<file path="src/rtl/i2c_master_slave_pkg.sv">
// Shared types and defaults for the I2C master/slave pair.
package i2c_master_slave_pkg;

  localparam logic [6:0]  DEFAULT_ADDR    = 7'h50;
  localparam int unsigned DEFAULT_SCL_DIV = 4;

  typedef enum logic [2:0] {
    M_IDLE,
    M_START,
    M_ADDR,
    M_ADDR_ACK,
    M_DATA,
    M_DATA_ACK,
    M_STOP
  } master_state_e;

  typedef enum logic [2:0] {
    S_IDLE,
    S_ADDR,
    S_ADDR_ACK,
    S_WRITE,
    S_WR_ACK,
    S_READ,
    S_RD_ACK,
    S_IGNORE
  } slave_state_e;

endpackage

</file>
<file path="src/rtl/i2c_master_slave_master.sv">
// I2C master: generates SCL and runs one single-byte transaction per
// START/STOP pair while enabled.
module i2c_master
  import i2c_master_slave_pkg::*;
#(
  parameter logic [6:0]  TARGET_ADDR = DEFAULT_ADDR,
  parameter int unsigned SCL_DIV     = DEFAULT_SCL_DIV
) (
  input  logic       clk,
  input  logic       rst,
  input  logic       enable,
  input  logic       read_write,
  input  logic [7:0] data_write,
  input  logic       sda,
  output logic       scl,
  output logic       sda_pull,
  output logic [7:0] data
);

  localparam int unsigned   CW        = $clog2(SCL_DIV);
  localparam logic [CW-1:0] HALF      = CW'(SCL_DIV / 2);
  localparam logic [CW-1:0] LAST      = CW'(SCL_DIV - 1);
  // SDA is registered, so it is loaded one cycle before the point it must appear
  localparam logic [CW-1:0] LOAD_LOW  = CW'((SCL_DIV / 2) / 2 - 1);
  localparam logic [CW-1:0] LOAD_HIGH = CW'(SCL_DIV / 2 + (SCL_DIV / 2) / 2 - 1);

  master_state_e state, state_nxt;
  logic [CW-1:0] cnt;
  logic [2:0]    bit_cnt;
  logic [7:0]    addr_byte, wdata_lat, rx;
  logic          rw_lat, ack_ok, pull_nxt, period_end;

  assign period_end = (cnt == LAST);

  // State register
  always_ff @(posedge clk or posedge rst) begin
    if (rst) state <= M_IDLE;
    else     state <= state_nxt;
  end

  // Next state: advance only at the end of an SCL period
  always_comb begin
    state_nxt = state;
    if (period_end) begin
      case (state)
        M_IDLE:     if (enable) state_nxt = M_START;
        M_START:    state_nxt = M_ADDR;
        M_ADDR:     if (bit_cnt == 3'd0) state_nxt = M_ADDR_ACK;
        M_ADDR_ACK: state_nxt = ack_ok ? M_DATA : M_STOP;
        M_DATA:     if (bit_cnt == 3'd0) state_nxt = M_DATA_ACK;
        M_DATA_ACK: state_nxt = M_STOP;
        M_STOP:     state_nxt = M_IDLE;
        default:    state_nxt = M_IDLE;
      endcase
    end
  end

  // Outputs: SCL shape per state and the SDA pull level for the next load point
  always_comb begin
    scl      = (cnt >= HALF);
    pull_nxt = 1'b0;
    case (state)
      M_IDLE:  scl = 1'b1;
      M_START: begin
        scl      = (cnt < HALF);
        pull_nxt = 1'b1;
      end
      M_ADDR:  pull_nxt = ~addr_byte[bit_cnt];
      M_DATA:  pull_nxt = rw_lat & ~wdata_lat[bit_cnt];
      M_STOP:  pull_nxt = (cnt == LOAD_LOW);
      default: pull_nxt = 1'b0;
    endcase
  end

  // Datapath: period counter, bit counter, latches, SDA drive and read capture
  always_ff @(posedge clk or posedge rst) begin
    if (rst) begin
      cnt       <= '0;
      bit_cnt   <= 3'd7;
      addr_byte <= '0;
      wdata_lat <= '0;
      rw_lat    <= 1'b0;
      ack_ok    <= 1'b0;
      rx        <= '0;
      data      <= '0;
      sda_pull  <= 1'b0;
    end else begin
      cnt <= period_end ? '0 : cnt + CW'(1);
      if (cnt == LOAD_LOW || (state == M_STOP && cnt == LOAD_HIGH))
        sda_pull <= pull_nxt;
      if (period_end) begin
        if (state_nxt != state)                     bit_cnt <= 3'd7;
        else if (state == M_ADDR || state == M_DATA) bit_cnt <= bit_cnt - 3'd1;
        if (state == M_IDLE && state_nxt == M_START) begin
          addr_byte <= {TARGET_ADDR, ~read_write};
          wdata_lat <= data_write;
          rw_lat    <= read_write;
        end
      end
      if (cnt == HALF) begin
        if (state == M_ADDR_ACK)             ack_ok <= ~sda;
        if (state == M_DATA && !rw_lat)      rx     <= {rx[6:0], sda};
        if (state == M_DATA_ACK && !rw_lat)  data   <= rx;
      end
    end
  end

endmodule

</file>
<file path="src/rtl/i2c_master_slave_slave.sv">
// I2C slave: oversamples SCL/SDA in the clk domain, answers one address,
// stores written bytes and returns the stored byte on reads.
module i2c_slave
  import i2c_master_slave_pkg::*;
#(
  parameter logic [6:0] SLAVE_ADDR = DEFAULT_ADDR
) (
  input  logic       clk,
  input  logic       rst,
  input  logic       enable,
  input  logic       scl,
  input  logic       sda,
  output logic       sda_pull,
  output logic [7:0] data_received
);

  slave_state_e state, state_nxt;
  logic       scl_q, sda_q, scl_rise, scl_fall, start_cond, stop_cond;
  logic [3:0] bit_cnt;
  logic [7:0] sr, sr_in;

  // Bus events from comparison with the previous-cycle sample
  always_comb begin
    scl_rise   = scl & ~scl_q;
    scl_fall   = ~scl & scl_q;
    start_cond = scl & scl_q & sda_q & ~sda;
    stop_cond  = scl & scl_q & ~sda_q & sda;
    sr_in      = {sr[6:0], sda};
  end

  // State register
  always_ff @(posedge clk or posedge rst) begin
    if (rst) state <= S_IDLE;
    else     state <= state_nxt;
  end

  // Next state: STOP/START win, otherwise progress on SCL falling edges
  always_comb begin
    state_nxt = state;
    if (stop_cond)
      state_nxt = S_IDLE;
    else if (start_cond && (enable || state != S_IDLE))
      state_nxt = S_ADDR;
    else if (scl_fall) begin
      case (state)
        S_ADDR:     if (bit_cnt == 4'd8)
                      state_nxt = (sr[7:1] == SLAVE_ADDR) ? S_ADDR_ACK : S_IGNORE;
        S_ADDR_ACK: state_nxt = sr[0] ? S_READ : S_WRITE;
        S_WRITE:    if (bit_cnt == 4'd8) state_nxt = S_WR_ACK;
        S_WR_ACK:   state_nxt = S_IDLE;
        S_READ:     if (bit_cnt == 4'd8) state_nxt = S_RD_ACK;
        S_RD_ACK:   state_nxt = S_IDLE;
        default:    state_nxt = state;
      endcase
    end
  end

  // Output: pull SDA for ACKs and for zero bits while transmitting
  always_comb begin
    sda_pull = 1'b0;
    case (state)
      S_ADDR_ACK, S_WR_ACK: sda_pull = 1'b1;
      S_READ:               sda_pull = ~sr[7];
      default:              sda_pull = 1'b0;
    endcase
  end

  // Datapath: edge history, bit counting, shift register, received byte
  always_ff @(posedge clk or posedge rst) begin
    if (rst) begin
      scl_q         <= 1'b1;
      sda_q         <= 1'b1;
      bit_cnt       <= '0;
      sr            <= '0;
      data_received <= '0;
    end else begin
      scl_q <= scl;
      sda_q <= sda;
      if (stop_cond || start_cond || state_nxt != state)
        bit_cnt <= '0;
      else if (scl_rise && bit_cnt != 4'd8 &&
               (state == S_ADDR || state == S_WRITE || state == S_READ))
        bit_cnt <= bit_cnt + 4'd1;
      if (state == S_ADDR_ACK && state_nxt == S_READ)
        sr <= data_received;
      else if (state == S_READ && scl_fall && bit_cnt != 4'd8)
        sr <= {sr[6:0], 1'b0};
      else if (scl_rise && bit_cnt != 4'd8 && (state == S_ADDR || state == S_WRITE))
        sr <= sr_in;
      if (state == S_WRITE && scl_rise && bit_cnt == 4'd7 && !stop_cond && !start_cond)
        data_received <= sr_in;
    end
  end

endmodule

</file>
<file path="src/rtl/i2c_master_slave.sv">
// Top: master and slave sharing an internal open-drain SDA line.
module i2c_master_slave
  import i2c_master_slave_pkg::*;
#(
  parameter logic [6:0]  MASTER_TARGET_ADDR = DEFAULT_ADDR,
  parameter logic [6:0]  SLAVE_ADDR         = DEFAULT_ADDR,
  parameter int unsigned SCL_DIV            = DEFAULT_SCL_DIV
) (
  input  logic       clk,
  input  logic       rst,
  input  logic       enable,
  input  logic       read_write,
  input  logic [7:0] data_write,
  output logic       scl,
  output logic [7:0] data,
  output logic [7:0] data_received
);

  logic sda, master_pull, slave_pull;

  // Wired-AND: the line is high unless someone pulls it low
  assign sda = ~master_pull & ~slave_pull;

  i2c_master #(
    .TARGET_ADDR (MASTER_TARGET_ADDR),
    .SCL_DIV     (SCL_DIV)
  ) u_master (
    .clk        (clk),
    .rst        (rst),
    .enable     (enable),
    .read_write (read_write),
    .data_write (data_write),
    .sda        (sda),
    .scl        (scl),
    .sda_pull   (master_pull),
    .data       (data)
  );

  i2c_slave #(
    .SLAVE_ADDR (SLAVE_ADDR)
  ) u_slave (
    .clk           (clk),
    .rst           (rst),
    .enable        (enable),
    .scl           (scl),
    .sda           (sda),
    .sda_pull      (slave_pull),
    .data_received (data_received)
  );

endmodule

</file>
<file path="config.mk">
export PLATFORM = asap7
export DESIGN_NAME = i2c_master_slave
export DESIGN_NICKNAME = d
export VERILOG_FILES = /design/src/rtl/i2c_master_slave_pkg.sv /design/src/rtl/i2c_master_slave_master.sv /design/src/rtl/i2c_master_slave_slave.sv /design/src/rtl/i2c_master_slave.sv
export SDC_FILE = /design/constraint.sdc
export NUM_CORES = 1
export LEC_CHECK = 0
export BUFFER_PORTS_ARGS = -buffer_cell BUFx2_ASAP7_75t_R
export CAP_MARGIN = 0
export CORE_MARGIN = 1
export CORE_UTILIZATION = 37
export CORNER = BC
export DETAILED_ROUTE_END_ITERATION = 8
export MAX_ROUTING_LAYER = M5
export PLACE_DENSITY = 0.54
export SYNTH_ARGS = -nofsm -noshare
export SYNTH_HDL_FRONTEND = slang
export SYNTH_SLANG_ARGS = --single-unit
</file>
<file path="constraint.sdc">
# times in ps, capacitances in fF
create_clock -name clk -period 250 [get_ports clk]
set_input_delay 0 -clock clk [delete_from_list [all_inputs] [get_ports clk]]
set_output_delay 0 -clock clk [all_outputs]
set_load 5 [all_outputs]
</file>
<file path="asap7_excerpts/config.mk">
# From asap7/config.mk (excerpt)
# The design's config.mk overrides what is set with ?=.
export DONT_USE_CELLS          = *x1p*_ASAP7* *xp*_ASAP7*
export DONT_USE_CELLS          += SDF* ICG*
export MIN_ROUTING_LAYER       ?= M2
export MIN_CLK_ROUTING_LAYER   ?= M4
export MAX_ROUTING_LAYER       ?= M7
</file>
<file path="asap7_excerpts/tech.lef">
# From asap7/lef/asap7_tech_1x_201209.lef (excerpt)
LAYER M1
  TYPE ROUTING ;
  DIRECTION VERTICAL ;
  PITCH 0.036 ;
  WIDTH 0.018 ;
END M1
LAYER M2
  TYPE ROUTING ;
  DIRECTION HORIZONTAL ;
  WIDTH 0.018 ;
  PITCH 0.045 0.036 ;
END M2
LAYER M3
  TYPE ROUTING ;
  DIRECTION VERTICAL ;
  PITCH 0.036 ;
  WIDTH 0.018 ;
END M3
LAYER M4
  TYPE ROUTING ;
  DIRECTION HORIZONTAL ;
  PITCH 0.048 ;
  WIDTH 0.024 ;
END M4
LAYER M5
  TYPE ROUTING ;
  DIRECTION VERTICAL ;
  PITCH 0.048 ;
  WIDTH 0.024 ;
END M5
LAYER M6
  TYPE ROUTING ;
  DIRECTION HORIZONTAL ;
  PITCH 0.064 ;
  WIDTH 0.032 ;
END M6
LAYER M7
  TYPE ROUTING ;
  DIRECTION VERTICAL ;
  PITCH 0.064 ;
  WIDTH 0.032 ;
  TYPE ROUTING ;
  DIRECTION VERTICAL ;
END M7
# From asap7/lef/asap7sc7p5t_28_R_1x_220121a.lef (excerpt)
SITE asap7sc7p5t
  CLASS CORE ;
  SIZE 0.054 BY 0.270 ;
END asap7sc7p5t
</file>
<file path="asap7_excerpts/setRC.tcl">
# From asap7/setRC.tcl (excerpt)
# Resistance in kohm and capacitance in fF, per um of wire. Final timing uses extracted values instead.
set_layer_rc -layer M2 -resistance 4.62311E-02 -capacitance 1.84542E-01
set_layer_rc -layer M3 -resistance 3.63251E-02 -capacitance 1.53955E-01
set_layer_rc -layer M4 -resistance 2.03083E-02 -capacitance 1.89434E-01
set_layer_rc -layer M5 -resistance 1.93005E-02 -capacitance 1.71593E-01
set_layer_rc -layer M6 -resistance 1.18619E-02 -capacitance 1.76146E-01
set_layer_rc -layer M7 -resistance 1.25311E-02 -capacitance 1.47030E-01
set_wire_rc -signal -resistance 3.23151E-02 -capacitance 1.73323E-01
set_wire_rc -clock -resistance 5.13971E-02 -capacitance 1.44549E-01
</file>
<file path="asap7_excerpts/cells.lib">
/* An excerpt, not the whole library; the values are those that the flow read. It holds, for a
   selection of cell families, the type with the most total area after synthesis of run 1. It also
   covers part of the worst setup path after synthesis of run 1. Some of that path's arcs have their
   delay table, with only the index points near the path's slews and loads. All files have the units
   and conditions of the first. Everything else is left out. */
/* asap7/lib/NLDM/asap7sc7p5t_AO_RVT_FF_nldm_211120.lib.gz */
library (asap7sc7p5t_AO_RVT_FF_nldm_211120) {
  delay_model : table_lookup;
  capacitive_load_unit (1,ff);
  leakage_power_unit : "1pW";
  time_unit : "1ps";
  voltage_unit : "1V";
  nom_temperature : 0;
  nom_voltage : 0.77;
  operating_conditions (PVT_0P77V_0C) {
    process : 1;
    temperature : 0;
    voltage : 0.77;
  }
  lu_table_template (delay_template_7x7_x1) {
    variable_1 : input_net_transition;
    variable_2 : total_output_net_capacitance;
  }
  cell (AO21x1_ASAP7_75t_R) {
    area : 0.08748;
    pin (Y) {
      direction : output;
      function : "(A1 * A2) + (B)";
      timing () {
        related_pin : "A1";
        timing_sense : positive_unate;
        timing_type : combinational;
        cell_rise (delay_template_7x7_x1) {
          index_1 ("20, 40");
          index_2 ("0.72, 1.44");
          values ( \
            "14.6324, 16.9478", \
            "16.6418, 18.9863" \
          );
        }
      }
    }
    pin (A1) {
      direction : input;
      capacitance : 0.620008;
      rise_capacitance : 0.620008;
      fall_capacitance : 0.611597;
    }
    pin (A2) {
      direction : input;
      capacitance : 0.634173;
      rise_capacitance : 0.634173;
      fall_capacitance : 0.634001;
    }
    pin (B) {
      direction : input;
      capacitance : 0.634463;
      rise_capacitance : 0.626818;
      fall_capacitance : 0.634463;
    }
  }
  cell (AOI21x1_ASAP7_75t_R) {
    area : 0.11664;
    leakage_power () {
      value : 80.7926;
    }
    pin (Y) {
      direction : output;
      function : "(!A1 * !B) + (!A2 * !B)";
    }
    pin (A1) {
      direction : input;
      capacitance : 1.23979;
      rise_capacitance : 1.22328;
      fall_capacitance : 1.23979;
    }
    pin (A2) {
      direction : input;
      capacitance : 1.08977;
      rise_capacitance : 1.08884;
      fall_capacitance : 1.08977;
    }
    pin (B) {
      direction : input;
      capacitance : 1.24162;
      rise_capacitance : 1.24162;
      fall_capacitance : 1.23913;
    }
  }
}
/* asap7/lib/NLDM/asap7sc7p5t_INVBUF_RVT_FF_nldm_220122.lib.gz */
library (asap7sc7p5t_INVBUF_RVT_FF_nldm_211120) {
  lu_table_template (delay_template_7x7_x1) {
    variable_1 : input_net_transition;
    variable_2 : total_output_net_capacitance;
  }
  cell (INVx1_ASAP7_75t_R) {
    area : 0.04374;
    leakage_power () {
      value : 32.6162;
    }
    pin (Y) {
      direction : output;
      function : "!A";
    }
    pin (A) {
      direction : input;
      capacitance : 0.683716;
      rise_capacitance : 0.683678;
      fall_capacitance : 0.683716;
    }
  }
  cell (INVx2_ASAP7_75t_R) {
    area : 0.05832;
    pin (Y) {
      direction : output;
      function : "!A";
      timing () {
        related_pin : "A";
        timing_sense : negative_unate;
        timing_type : combinational;
        cell_fall (delay_template_7x7_x1) {
          index_1 ("20, 40, 80");
          index_2 ("1.44, 2.88");
          values ( \
            "7.02784, 9.84565", \
            "8.81972, 12.6278", \
            "10.8972, 15.9492" \
          );
        }
      }
    }
    pin (A) {
      direction : input;
      capacitance : 1.32045;
      rise_capacitance : 1.31949;
      fall_capacitance : 1.32045;
    }
  }
}
/* asap7/lib/NLDM/asap7sc7p5t_OA_RVT_FF_nldm_211120.lib.gz */
library (asap7sc7p5t_OA_RVT_FF_nldm_211120) {
  cell (OA21x2_ASAP7_75t_R) {
    area : 0.10206;
    leakage_power () {
      value : 118.393;
    }
    pin (Y) {
      direction : output;
      function : "(A1 * B) + (A2 * B)";
    }
    pin (A1) {
      direction : input;
      capacitance : 0.618357;
      rise_capacitance : 0.61012;
      fall_capacitance : 0.618357;
    }
    pin (A2) {
      direction : input;
      capacitance : 0.64849;
      rise_capacitance : 0.64849;
      fall_capacitance : 0.648421;
    }
    pin (B) {
      direction : input;
      capacitance : 0.636321;
      rise_capacitance : 0.636321;
      fall_capacitance : 0.629252;
    }
  }
}
/* asap7/lib/NLDM/asap7sc7p5t_SIMPLE_RVT_FF_nldm_211120.lib.gz */
library (asap7sc7p5t_SIMPLE_RVT_FF_nldm_250407) {
  lu_table_template (delay_template_7x7) {
    variable_1 : input_net_transition;
    variable_2 : total_output_net_capacitance;
  }
  cell (AND5x2_ASAP7_75t_R) {
    area : 0.2916;
    pin (Y) {
      direction : output;
      function : "(A * B * C * D * E)";
      timing () {
        related_pin : "B";
        timing_sense : positive_unate;
        timing_type : combinational;
        cell_rise (delay_template_7x7) {
          index_1 ("5, 10");
          index_2 ("5.76, 11.52");
          values ( \
            "32.2333, 41.32", \
            "33.3276, 42.3932" \
          );
        }
      }
    }
    pin (A) {
      direction : input;
      capacitance : 1.08663;
      rise_capacitance : 1.08328;
      fall_capacitance : 1.08663;
    }
    pin (B) {
      direction : input;
      capacitance : 1.0386;
      rise_capacitance : 1.0386;
      fall_capacitance : 1.00759;
    }
    pin (C) {
      direction : input;
      capacitance : 1.07039;
      rise_capacitance : 1.07039;
      fall_capacitance : 1.03911;
    }
    pin (D) {
      direction : input;
      capacitance : 1.03709;
      rise_capacitance : 1.03709;
      fall_capacitance : 1.00225;
    }
    pin (E) {
      direction : input;
      capacitance : 1.02537;
      rise_capacitance : 1.02537;
      fall_capacitance : 0.990492;
    }
  }
  cell (NAND2x1_ASAP7_75t_R) {
    area : 0.08748;
    cell_leakage_power : 73.0228;
    leakage_power () {
      value : 73.0228;
    }
    pin (Y) {
      direction : output;
      function : "(!A) + (!B)";
    }
    pin (A) {
      direction : input;
      capacitance : 1.07898;
      rise_capacitance : 1.07898;
      fall_capacitance : 1.04531;
    }
    pin (B) {
      direction : input;
      capacitance : 1.08055;
      rise_capacitance : 1.07894;
      fall_capacitance : 1.08055;
    }
  }
  cell (OR3x1_ASAP7_75t_R) {
    area : 0.08748;
    pin (Y) {
      direction : output;
      function : "(A) + (B) + (C)";
      timing () {
        related_pin : "A";
        timing_sense : positive_unate;
        timing_type : combinational;
        cell_fall (delay_template_7x7) {
          index_1 ("10, 20");
          index_2 ("0.72, 1.44");
          values ( \
            "19.2306, 21.7854", \
            "22.079, 24.6317" \
          );
        }
      }
    }
    pin (A) {
      direction : input;
      capacitance : 0.653695;
      rise_capacitance : 0.653695;
      fall_capacitance : 0.652467;
    }
    pin (B) {
      direction : input;
      capacitance : 0.613187;
      rise_capacitance : 0.60146;
      fall_capacitance : 0.613187;
    }
    pin (C) {
      direction : input;
      capacitance : 0.646268;
      rise_capacitance : 0.633163;
      fall_capacitance : 0.646268;
    }
  }
}
/* asap7/lib/NLDM/asap7sc7p5t_SEQ_RVT_FF_nldm_220123.lib */
library (asap7sc7p5t_SEQ_RVT_FF_nldm_220123) {
  cell (DFFASRHQNx1_ASAP7_75t_R) {
    area : 0.37908;
    leakage_power () {
      value : 190.671;
    }
    pin (QN) {
      direction : output;
      function : "IQN";
    }
    pin (CLK) {
      direction : input;
      capacitance : 0.503152;
      rise_capacitance : 0.503152;
      fall_capacitance : 0.502958;
    }
    pin (D) {
      direction : input;
      capacitance : 0.623429;
      rise_capacitance : 0.623429;
      fall_capacitance : 0.620511;
    }
    pin (RESETN) {
      direction : input;
      capacitance : 0.802909;
      rise_capacitance : 0.802909;
      fall_capacitance : 0.800303;
    }
    pin (SETN) {
      direction : input;
      capacitance : 1.16446;
      rise_capacitance : 1.16211;
      fall_capacitance : 1.16446;
    }
    ff (IQN,IQNN) {
      clear : "!SETN";
      clocked_on : "CLK";
      next_state : "!D";
      preset : "!RESETN";
    }
  }
}
</file>
; ---- After elaboration in Yosys (flattened, before gate mapping)
; Cells that the tools add are included.
[word_totals]
reg_bits = 62
latchBits = 0
ramBits = 0
mem_bits_ro = 0
inputBits = 12
out_inout_bits = 17
elab_cells = 132
n_memories = 0
[op_classes]
addsub = 3
mul = 0
div = 0
magnitude_cmp = 3
eq_ne = 22
shift = 0
n_mux = 30
bitwise_logic = 19
reduce_logical = 39
[ops]
columns = op, n
row1 = 3-bit 2-to-1 mux, 14
row2 = 8-bit 2-to-1 mux, 3
row3 = "3-bit == test, second input constant", 7
row4 = 3-bit one-hot mux with 6 select lines, 1
row5 = 1-bit logical AND, 15
row6 = 3-bit one-hot mux with 5 select lines, 1
row7 = "3-bit by 2-bit == test with 1-bit output, second input constant", 4
row8 = 1-bit NOT, 10
row9 = 2-bit AND reduction, 5
row10 = 1-bit AND, 9
row11 = "3-bit by 1-bit == test with 1-bit output, second input constant", 3
row12 = 4-bit 2-to-1 mux, 2
row13 = "7-bit == test, second input constant", 1
row14 = 1-bit logical OR, 7
row15 = 1-bit binary-select mux with 3-bit select, 2
row16 = 3-bit zero test, 2
row17 = 3-bit inequality test, 2
row18 = 3-bit nonzero test, 2
row19 = "4-bit by 1-bit adder with 4-bit output, second input constant", 1
row20 = "2-bit == test, second input constant", 2
row21 = "4-bit by 3-bit == test with 1-bit output, second input constant", 1
row22 = "4-bit == test, second input constant", 1
row23 = "3-bit by 4-bit < comparator with 1-bit output, second input constant", 1
row24 = 2-bit 2-to-1 mux, 2
row25 = other kinds (12), 18

; ---- Logic depth before layout (Yosys ltp)
; Gate-level depths: netlist of run 1.
[logic_depth]
ltp_word = 13
mapped_depth = 10
ltp_nobuf = 8

; ---- Modules after synthesis
; A second synthesis of run 1 with hierarchy kept.
[unflattened]
cells_unflattened = 354
hier_area_um2 = 52.298
[modules_own_cells]
columns = mod, instances, cells_per_inst, area_each_um2, seq_area_each_um2
row1 = i2c_master, 1, 190, 28.446, 14.026
row2 = i2c_slave, 1, 163, 23.707, 9.477
row3 = i2c_master_slave, 1, 1, 0.146, 0.000

; ---- Worst setup path before layout of run 1
; No wires, ideal clock.
[synth_timing]
path_type = flip-flop to flip-flop
startpoint = register u_slave.state[0]
endpoint = register u_slave.bit_cnt[2]
setup_time_ps = 14.8
t_arrival_ps = 209.3
t_required_ps = 235.2
slack_ps = 25.9
stages_incl_launch_ff = 9
n_path_buf = 1
period_less_slack_ps = 224.1
cell_sequence = DFFASRHQNx1 > INVx2 > BUFx4f > OR3x1 > OA211x2 > OAI21x1 > AO21x1 > AND5x2 > AND3x2
[synth_via]
elab_chain_cells = 13
elab_cells_between_ends = 32
cone_classes = 7 x eq/ne / 9 x mux / 5 x bitwise / 11 x reduce/logical
[synth_lines]
columns = element, line
row1 = from (decl), i2c_master_slave_slave.sv:17  ; slave_state_e state, state_nxt;
row2 = from (signal assigned), i2c_master_slave_slave.sv:34  ; else state <= state_nxt;
row3 = 3-bit == test or 3-bit by 2-bit == test with 1-bit output (tied branches), "i2c_master_slave_slave.sv:45, i2c_master_slave_slave.sv:61"
row4 = 2-bit OR reduction, i2c_master_slave_slave.sv:61  ; case (state)
row5 = 1-bit one-hot mux with 2 select lines, i2c_master_slave_slave.sv:61
row6 = 1-bit NOT, i2c_master_slave.sv:22  ; assign sda = ~master_pull & ~slave_pull;
row7 = 1-bit AND, i2c_master_slave.sv:22
row8 = 1-bit NOT, i2c_master_slave_slave.sv:26  ; start_cond = scl & scl_q & sda_q & ~sda;
row9 = 1-bit AND, i2c_master_slave_slave.sv:26
row10 = 1-bit logical AND, i2c_master_slave_slave.sv:42  ; else if (start_cond && (enable || state != S_IDLE))
row11 = 3-bit 2-to-1 mux, i2c_master_slave_slave.sv:42
row12 = 3-bit 2-to-1 mux, i2c_master_slave_slave.sv:40  ; if (stop_cond)
row13 = 3-bit inequality test, i2c_master_slave_slave.sv:79  ; if (stop_cond || start_cond || state_nxt != state)
row14 = 1-bit logical OR, i2c_master_slave_slave.sv:79
row15 = 4-bit 2-to-1 mux or 2-bit nonzero test (tied branches), n/a
row16 = to (signal assigned), i2c_master_slave_slave.sv:83  ; bit_cnt <= bit_cnt + 4'd1;
row17 = to (decl), i2c_master_slave_slave.sv:19  ; logic [3:0] bit_cnt;
; Several ways; a longest one is shown, not always the timed one.
; A chain may end at the register's enable or synchronous reset.

; ---- Worst setup path in the final report of run 1
[layout_timing]
startpoint = register u_slave.state[1]
endpoint = register u_slave.bit_cnt[2]
; The elaborated chain is that of the path after synthesis.

; ---- The excerpt's cells in the synthesized netlist of run 1
[synth_cell_usage]
columns = cell_type, n, area_um2
row1 = DFFASRHQNx1, 62, 23.503
row2 = OA21x2, 33, 3.368
row3 = NAND2x1, 34, 2.974
row4 = AOI21x1, 20, 2.333
row5 = AO21x1, 24, 2.100
row6 = INVx1, 43, 1.881
row7 = OR3x1, 8, 0.700
row8 = AND5x2, 1, 0.292
row9 = INVx2, 3, 0.175
row10 = other types (32), 124, 13.603
row11 = all cells, 352, 50.928

; ---- Cell delays on the worst setup path before layout of run 1
; No wires, ideal clock.
[synth_path_start]
path_type = flip-flop to flip-flop
launch_clk_at_ps = 0.0
[synth_arcs]
columns = cell_type, pins, edges, input_slew_ps, load_fF, arc_delay_ps
row1 = DFFASRHQNx1, CLK->QN, rise->rise, 0.0, 5.59, 53.9
row2 = INVx2, A->Y, rise->fall, 42.9, 1.60, 9.4
row3 = BUFx4f, A->Y, fall->fall, 12.1, 6.17, 17.6
row4 = OR3x1, A->Y, fall->fall, 11.1, 0.43, 18.5
row5 = OA211x2, B->Y, fall->fall, 7.1, 2.16, 27.7
row6 = OAI21x1, A2->Y, fall->rise, 13.1, 2.44, 14.0
row7 = AO21x1, A1->Y, rise->rise, 24.0, 1.04, 16.1
row8 = AND5x2, B->Y, rise->rise, 9.9, 3.95, 30.5
row9 = AND3x2, B->Y, rise->rise, 19.5, 0.62, 21.7
[synth_path_end]
t_arrival_ps = 209.3
t_required_ps = 235.2
slack_ps = 25.9

==> results of run 1 <==
[power by group through the flow]
| stage | logic, mW | registers [mW] | clock network, mW |
|---|---|---|---|
| after floorplan | 0.579 | 0.602 | 0 |
| after global placement | 0.636 | 0.614 | 0 |
| after detailed placement | 0.639 | 0.615 | 0 |
| after CTS | 0.679 | 0.607 | 0.344 |
| after global routing | 0.710 | 0.616 | 0.357 |
| final | 0.678 | 0.606 | 0.338 |
[worst paths after layout]
| kind | to | cells past startpoint | startpoint |
|---|---|---|---|
| setup / recovery | u_slave.bit_cnt[2] | 7 | u_slave.state[1] |
| hold / removal | u_master.state[0] | 6 | enable |
| setup reg to reg | u_slave.bit_cnt[2] | 7 | u_slave.state[1] |
| min in group asynchronous | u_slave.sda_q | 6 | rst |
| max in group asynchronous | u_master.wdata_lat[0] | 7 | rst |
| hold reg to reg | u_master.addr_byte[5] | 1 | u_master.addr_byte[5] |
[state kept, by name, summed over array words and instances, names as in the netlist]
name and flops:
u_master.addr_byte 2, u_slave.sda_q 1, u_master.sda_pull 1, u_master.ack_ok 1, u_slave.state 3, u_master.cnt 2, u_master.wdata_lat 8, u_slave.bit_cnt 4
u_slave.sr 8, u_slave.scl_q 1, u_master.bit_cnt 3, u_master.data 8, u_master.rx 8, u_master.rw_lat 1, u_master.state 3, u_slave.data_received 8
[placed cells by master, fill, tap and decap left out, drive strengths merged, types with 5 or more instances in the layout]
cell,n
OR3,8
AOI21,20
OA21,33
INV,50
AND3,15
TIEHI,62
OA211,8
NOR2,7
OR2,5
NAND2,35
DFFASRHQN,62
AO22,9
AND2,23
BUF,99
AO21,25
AND4,11
[through the flow]
step	power [mW]	std cells	setup slack [ps]	hold WS (ps)
2_1_floorplan	1.181	413	25.91	4.883
3_3_place_gp	1.251	526	21.97	16.33
3_5_place_dp	1.254	526	18.76	16.43
4_1_cts	1.630	583	15.86	5.916
5_1_grt	1.683	583	11.00	5.667
6_report	1.622	583	15.58	7.073
[worst max-delay path, cell delays in order, from the launching register on]
cell,delay (ps)
DFFASRHQNx1_ASAP7_75t_R,64
XOR2x1_ASAP7_75t_R,24
AND2x2_ASAP7_75t_R,20
OA211x2_ASAP7_75t_R,26
OAI21x1_ASAP7_75t_R,15
AO21x1_ASAP7_75t_R,17
AND5x2_ASAP7_75t_R,31
AND3x2_ASAP7_75t_R,22
[routing by layer]
layer | share of wire (%) | global-route usage, %
M7 | 0 | -
M6 | 0 | -
M4 | 8.5 | 2.393
M3 | 48 | 12.22
M2 | 41 | 15.55
M5 | 2.8 | 2.455
[what timing repair did]
item	in CTS	in global routing
hold buffers	41	0
endpoints found under the hold margin	33	0
resized for setup	0	0
[final cells by class]
| cell class | instances | area (µm²) | share of cell area [%] |
|---|---|---|---|
| clock buffers | 13 | 1.793 | 2.857 |
| clock inverters | 3 | 0.2624 | 0.4181 |
| tie cells | 62 | 2.712 | 4.321 |
| well taps | 86 | 2.508 | 3.995 |
| multi-input cells | 224 | 23.31 | 37.14 |
| repair buffers | 86 | 6.517 | 10.38 |
| inverters | 47 | 2.158 | 3.438 |
| flip-flops and latches | 62 | 23.50 | 37.44 |
[cells by family after synthesis]
family | after synthesis
AO/OA/AOI/OAI | 103
flip-flops | 62
AND/OR/NAND/NOR | 115
buffers and inverters | 65
XOR/XNOR | 6
other | 1
==> parameters.txt, run 1 <==
Parameter                              Value

Outcome
  Status    completed

Synth
  Xor-xnor portion of the synthesized cell area    ~2%
  Mean instance size in the synthesized netlist    ~0.14 µm²
  Leading area contributor after synthesis    DFFASRHQNx1_ASAP7_75t_R
  Proportion of register bits with asynchronous set or reset after synthesis    100.0%
  Cell with the most instances after synthesis    DFFASRHQNx1_ASAP7_75t_R
  Basic-gate share of the synthesized area counting and, or, nand and nor cells    21.87%
  Post-synth design cell area    50.93 µm²
  Prevailing post-synth register cell    DFFASRHQNx1_ASAP7_75t_R
  Share of the synthesized area in compound gates (AO/OA/AOI/OAI)    ~22%
  Top cells by instance count after synthesis    62 x DFFASRHQNx1_ASAP7_75t_R, 43 x INVx1_ASAP7_75t_R, 34 x NAND2x1_ASAP7_75t_R, 33 x OA21x2_ASAP7_75t_R, 24 x AO21x1_ASAP7_75t_R
  Largest family of logic cells by synthesized area    compound AO/OA/AOI/OAI gates
  Ys Warns    1
  Synthesized instance count    around 350
  Share of the yosys chip area belonging to registers    between 40% and 50%
  Most area-consuming cells after synthesis    DFFASRHQNx1_ASAP7_75t_R 46%, OA21x2_ASAP7_75t_R 6.6%, NAND2x1_ASAP7_75t_R 5.8%
  Post-synthesis adder-cell area fraction    0%
  Area share of the largest cell type after synthesis    between 40% and 50%
  Cell variety after synth    41
  Number of flip-flops and latches in the synthesized netlist    62

Power and ir drop
  Internal Power    1.022 mW
  Switching Fraction    between 30% and 40%
  Net load switching power    ~0.60 mW
  Portion of total power attributed to the clock network    20.9%
  Portion of total power attributed to combinational logic    between 40% and 50%
  Leak Pwr    33.40 nW
  Cell Pwr Density    25830 nW/µm²
  VDD IR max    0.007206 V
  Portion of total power attributed to sequential cells    between 30% and 40%

Clocking
  # H-tree levels    3
  Clk slew on worst S/H paths    around 16 ps
  Cell chosen for the clock root    BUFx4_ASAP7_75t_R
  TritonCTS clock tree    built
  CTS Buf Count    9
  Post-CTS setup buffer count    0
  Clock latency on the worst-skew pair    around 48 ps
  Clock sink count    62
  CTS max path bufs    2

Critical path
  Critical-path maximum fanout    7
  R2R setup slack    about 16 ps
  Critical Path RT    ~280 ps
  Worst setup SP type    flip-flop
  Worst setup EP type    flip-flop
  Data arrival time of the worst path    between 200 and 300 ps
  Startpoint-to-endpoint class of the critical path    reg2reg

Floorplan
  Full die area    approximately 190 µm²
  Number of primary I/O pins    29
  Die Span X    13.73 µm
  Die Y-Extent    between 10 and 15 µm
  Area of the placeable core    135.4 µm²
  Cell row count    43
  Starting utilization of the core area    37.61%

Placed design
  DP HPWL    around 680 µm
  Instance area at placement    slightly below 60 µm²
  Port Buffers    28
  Weighted congestion reported at the end of routability-driven placement    roughly 0.64

Global routing
  Pin count of the biggest net entering global routing    21
  All-Layer GR Usage    ~8.6%
  Number of global-route vias before repair    roughly 3300
  Gr ovfl total    0
  Global-route wire length before repair    ~1.6 mm

STA
  Worst slew margin    approximately 65%
  F_max    approximately 4300 MHz
  Share of the cycle needed by the critical path after routing    a little over nine tenths
  Final clock skew    approximately 2.8 ps
  Final slew viol count    0
  Number of failing setup endpoints in the final timing report    0
  Number of endpoints with negative hold slack in the final report    0
  Setup repair after global routing missed its margin    false
  Post-route minimum period    about 230 ps
  Summed negative setup slack over all endpoints    0 ps
  Actual slew at the worst max-slew pin    111.4 ps

Final layout
  Antenna cells    0
  Number of nets at the end of the flow    504
  Proportion of layout cells with a drive suffix above 1    37.42%
  Final standard cell utilization of the core    between 40% and 50%
  Area of all placed cells without fillers    ~63 µm²
  Fill cells    between 600 and 700
  Area growth, synth to finish    23.25%

Detailed routing
  Vias per cell    ~6.2
  Count of unresolved DRC violations after routing    0
  Pre-antenna DRT Iters    4
  M3 routed wirelength    around 460 µm
  Detailed Route WL    957 µm
  M2 wire length    roughly 390 µm
  Routed M4 length    around 81 µm
  Detail-routed net length per standard cell    1.642 µm
  Vias    3592
  Number of nets still failing antenna checks after routing    0
  Iteration-0 DRC count of the detailed router    85

Min path
  Path class of the lowest-slack min-delay path    in2reg

Run
  Number of maximum-capacitance constraint violations    0
Power figures use the tool's default switching activity.
==> inputs of run 2 (changes only) <==
--- a/config.mk
+++ b/config.mk
@@ -12,7 +12,9 @@
 export CORNER = BC
 export DETAILED_ROUTE_END_ITERATION = 8
 export MAX_ROUTING_LAYER = M5
-export PLACE_DENSITY = 0.54
+export PLACE_DENSITY = 0.53
 export SYNTH_ARGS = -nofsm -noshare
 export SYNTH_HDL_FRONTEND = slang
+export SYNTH_HIERARCHICAL = 1
+export SYNTH_MINIMUM_KEEP_SIZE = 0
 export SYNTH_SLANG_ARGS = --single-unit
==> run 2 against run 1 <==
  * Worst hold slack got worse by 0.81 ps
  * Synthesized area is 2.7% higher
  * Clock skew fell by 0.36 ps
==> parameters.txt, run 2 <==
Parameter                              Value

Critical path
  Destination of the critical timing path    u_slave/bit_cnt[3]
  Startpoint-to-endpoint class of the critical path    reg2reg
  Critical Path RT    283 ps (about the same)
  Worst setup EP type    flip-flop
  CP bufs+invs    0 (unchanged)
  Data arrival time of the worst path    274 ps (+6 ps)
  Slowest Stage Delay on Critical Path    63 ps (-2 ps)
  Worst setup SP type    flip-flop
  Most common cell type on the critical path    OA211x2_ASAP7_75t_R
  CP max-delay cell    DFFASRHQNx1_ASAP7_75t_R
  Number of cells on the worst reg-to-reg path    7 (unchanged)
  Critical R2R Launch    u_master/cnt[1]
  Top delay family on crit path    simple AND/OR/NAND/NOR gates
  Ordered list of cells on the worst path    OR4x1, AND2x2, OA211x2, AND4x1, XNOR2x2, AND3x1, OA211x2
  CP Depth    7 (unchanged)
  Critical-path maximum fanout    9 (+2)
  Beginning of the critical path    u_master/cnt[1]
  FF-to-FF End    u_slave/bit_cnt[3]
  R2R setup slack    8 ps (-7 ps)

Placed design
  Port Buffers    28 (unchanged)
  Instance area at placement    58.23 µm² (+0.88%)
  DP HPWL    694.4 µm (+1.9%)
  Setup slack after placement    11.39 ps (-7.374 ps)
  Cell Count Post-Placement    522 (-0.76%)
  Weighted congestion reported at the end of routability-driven placement    0.5788 (-10%)

Synth
  Area share of the largest cell type after synthesis    44.94% (-1.2 points)
  Cell with the most instances after synthesis    DFFASRHQNx1_ASAP7_75t_R
  Synthesized instance count    354 (+0.57%)
  Proportion of register bits with asynchronous set or reset after synthesis    100.0% (unchanged)
  Number of flip-flops and latches in the synthesized netlist    62 (unchanged)
  Share of the yosys chip area belonging to registers    44.94% (-1.2 points)
  Leading area contributor after synthesis    DFFASRHQNx1_ASAP7_75t_R
  Most area-consuming cells after synthesis    DFFASRHQNx1_ASAP7_75t_R 45%, OA21x2_ASAP7_75t_R 6.2%, NAND2x1_ASAP7_75t_R 5.5%
  Post-synth design cell area    52.30 µm² (+2.7%)
  Top cells by instance count after synthesis    62 x DFFASRHQNx1_ASAP7_75t_R, 43 x INVx1_ASAP7_75t_R, 33 x NAND2x1_ASAP7_75t_R, 32 x OA21x2_ASAP7_75t_R, 21 x AOI21x1_ASAP7_75t_R
  Ys Warns    34 (+33)
  Cell variety after synth    43 (+4.9%)
  Prevailing post-synth register cell    DFFASRHQNx1_ASAP7_75t_R
  Mean instance size in the synthesized netlist    0.1477 µm² (+2.1%)

Power and ir drop
  Portion of total power attributed to combinational logic    46.9% (+5.1 points)
  Internal Power    1.059 mW (+3.7%)
  Switching Fraction    39.93% (+2.9 points)
  Portion of total power attributed to the clock network    17.5% (-3.4 points)
  Net load switching power    0.7042 mW (+17%)
  Total power draw    1.763 mW (+8.8%)
  Portion of total power attributed to sequential cells    35.7% (-1.6 points)
  Cell Pwr Density    27970 nW/µm² (+8.3%)
  Leak Pwr    31.89 nW (-4.5%)
  VDD IR max    0.007170 V (-0.50%)

Global routing
  All-Layer GR Usage    8.608% (-0.018 points)
  Pin count of the biggest net entering global routing    26 (+24%)
  Global-route wire length before repair    1.616 mm (+1.4%)
  Number of global-route vias before repair    3347 (+1.1%)
  Gr ovfl total    0 (unchanged)

Detailed routing
  Number of nets still failing antenna checks after routing    0 (unchanged)
  Vias per cell    6.320 (+2.6%)
  Iteration-0 DRC count of the detailed router    43 (-49%)
  Detailed Route WL    981 µm (+2.5%)
  Vias    3653 (+1.7%)
  Detail-routed net length per standard cell    1.697 µm (+3.4%)
  Count of unresolved DRC violations after routing    0 (unchanged)
  Pre-antenna DRT Iters    3 (-1)

Floorplan
  Starting utilization of the core area    38.09% (+0.48 points)
  Number of primary I/O pins    29 (unchanged)
  Full die area    192.9 µm² (+2.3%)
  Area of the placeable core    137.3 µm² (+1.4%)
  Cell row count    43 (unchanged)
  Die Span X    13.89 µm (+1.1%)
  Die Y-Extent    13.89 µm (+1.1%)

Final layout
  Most frequent standard cell in the layout excluding fill and tap cells    BUFx2_ASAP7_75t_R
  Area of all placed cells without fillers    63.06 µm² (+0.46%)
  Proportion of layout cells with a drive suffix above 1    38.01% (+0.58 points)
  Post-layout instance count excluding filler cells    578 (-0.86%)
  Number of nets at the end of the flow    500 (-0.79%)
  Area growth, synth to finish    20.58%
  Antenna cells    0 (unchanged)
  Commonest cells after routing, fill and taps aside    69 x BUFx2_ASAP7_75t_R, 62 x DFFASRHQNx1_ASAP7_75t_R, 62 x TIEHIx1_ASAP7_75t_R, 43 x INVx1_ASAP7_75t_R, 33 x NAND2x1_ASAP7_75t_R

Min path
  Hold Path Depth    6 (unchanged)
  Path class of the lowest-slack min-delay path    in2reg

Run
  Number of maximum-capacitance constraint violations    0 (unchanged)

Outcome
  Status    completed

STA
  Final slew viol count    0 (unchanged)
  F_max    4138 MHz (-3.0%)
  Worst slew margin    48.62% (-17 points)
  Setup repair after global routing missed its margin    false
  Post-route minimum period    241.7 ps (+7.245 ps)
  Number of failing setup endpoints in the final timing report    0 (unchanged)
  Actual slew at the worst max-slew pin    164.4 ps (+53.01 ps)
  Number of endpoints with negative hold slack in the final report    0 (unchanged)
  Final setup slack of the worst path    8.333 ps (-7.245 ps)
  Share of the cycle needed by the critical path after routing    96.67% (+2.9 points)
  Final clock skew    2.462 ps (-0.3597 ps)
  Summed negative setup slack over all endpoints    0 ps (unchanged)

Clocking
  Clock sink count    62 (unchanged)
  Clk slew on worst S/H paths    15 ps (about the same)
  CTS max path bufs    2 (unchanged)
  CTS Buf Count    9 (unchanged)
  Hold Buf Count CTS    40 (-2.4%)
  Post-CTS setup buffer count    0 (unchanged)
  Clock latency on the worst-skew pair    46 ps (about the same)
  Post-CTS sizing    0 (unchanged)
  Cell chosen for the clock root    BUFx4_ASAP7_75t_R
  TritonCTS clock tree    built
  # H-tree levels    3 (unchanged)
run 2: cell count changes after synthesis, sizes merged, moves of 3 or more:
cell / delta
AND2: -4
AND3: -4
AND4: -4
AO21: -13
AO22: -8
AO32: +9
NOR2: +6
OA31: +3
OR2: -3
OR4: +5
run 2: stage by stage:
| step | hold WS [ps] | utilization [%] |
|---|---|---|
| after global placement | 16.32 | 42.41 |
| final | 6.259 | 45.93 |
| after floorplan | 4.883 | - |
| after CTS | 0.08857 | 45.87 |
| after global routing | 6.147 | 45.93 |
| after detailed placement | 16.48 | 42.41 |
run 2: final cells by class:
| class | count | area, µm² |
|---|---|---|
| fillers | 724 | 74.24 |
| clock buffers | 13 | 1.677 |
| inverters | 47 | 2.158 |
| multi-input cells | 223 | 24.09 |
| tie cells | 62 | 2.712 |
| clock inverters | 2 | 0.1604 |
| flip-flops and latches | 62 | 23.50 |
| well taps | 86 | 2.508 |
| repair buffers | 83 | 6.255 |
run 2: worst min-delay path, delay by kind of cell:
kind | cells | cell delay [ps]
compound gates | 2 | 19
buf+inv | 3 | 32
simple gates | 1 | 13
run 2: worst min path at each step:
| stage | end | slack, ps | startpoint |
|---|---|---|---|
| after floorplan | u_master/wdata_lat[1] | 5 | data_write[1] |
| after global placement | u_master/wdata_lat[7] | 16 | data_write[7] |
| after detailed placement | u_master/wdata_lat[5] | 16 | data_write[5] |
| after CTS | u_master/wdata_lat[3] | 0.09 | data_write[3] |
| after global routing | u_slave/state[1] | 6 | enable |
| final | u_slave/state[1] | 6 | enable |
run 2: power groups by stage:
stage | Clock, mW | Combinational (mW) | Sequential, mW
detailed placement | 0 | 0.785 | 0.639
floorplan | 0 | 0.713 | 0.614
global route | 0.325 | 0.865 | 0.641
CTS | 0.314 | 0.825 | 0.630
global placement | 0 | 0.782 | 0.639
finish | 0.308 | 0.826 | 0.629
run 2: layer usage:
| metal | share of wire (%) | GRT usage, % | wire [µm] |
|---|---|---|---|
| M7 | 0 | - | 0 |
| M2 | 43 | 16.25 | 423 |
| M3 | 46 | 11.68 | 447 |
| M5 | 3.1 | 2.761 | 30 |
| M6 | 0 | - | 0 |
| M4 | 8.1 | 1.990 | 79 |
run 2: cells by family (layout without fill, tap and decap cells):
group | Yosys count | in the layout | synth area share, %
compound gates | 102 | 102 | 22.92
xor+xnor | 7 | 7 | 2.147
buf+inv | 67 | 145 | 8.837
flops | 62 | 62 | 44.94
other cells | 2 | 62 | 0.1673
simple gates | 114 | 114 | 20.99
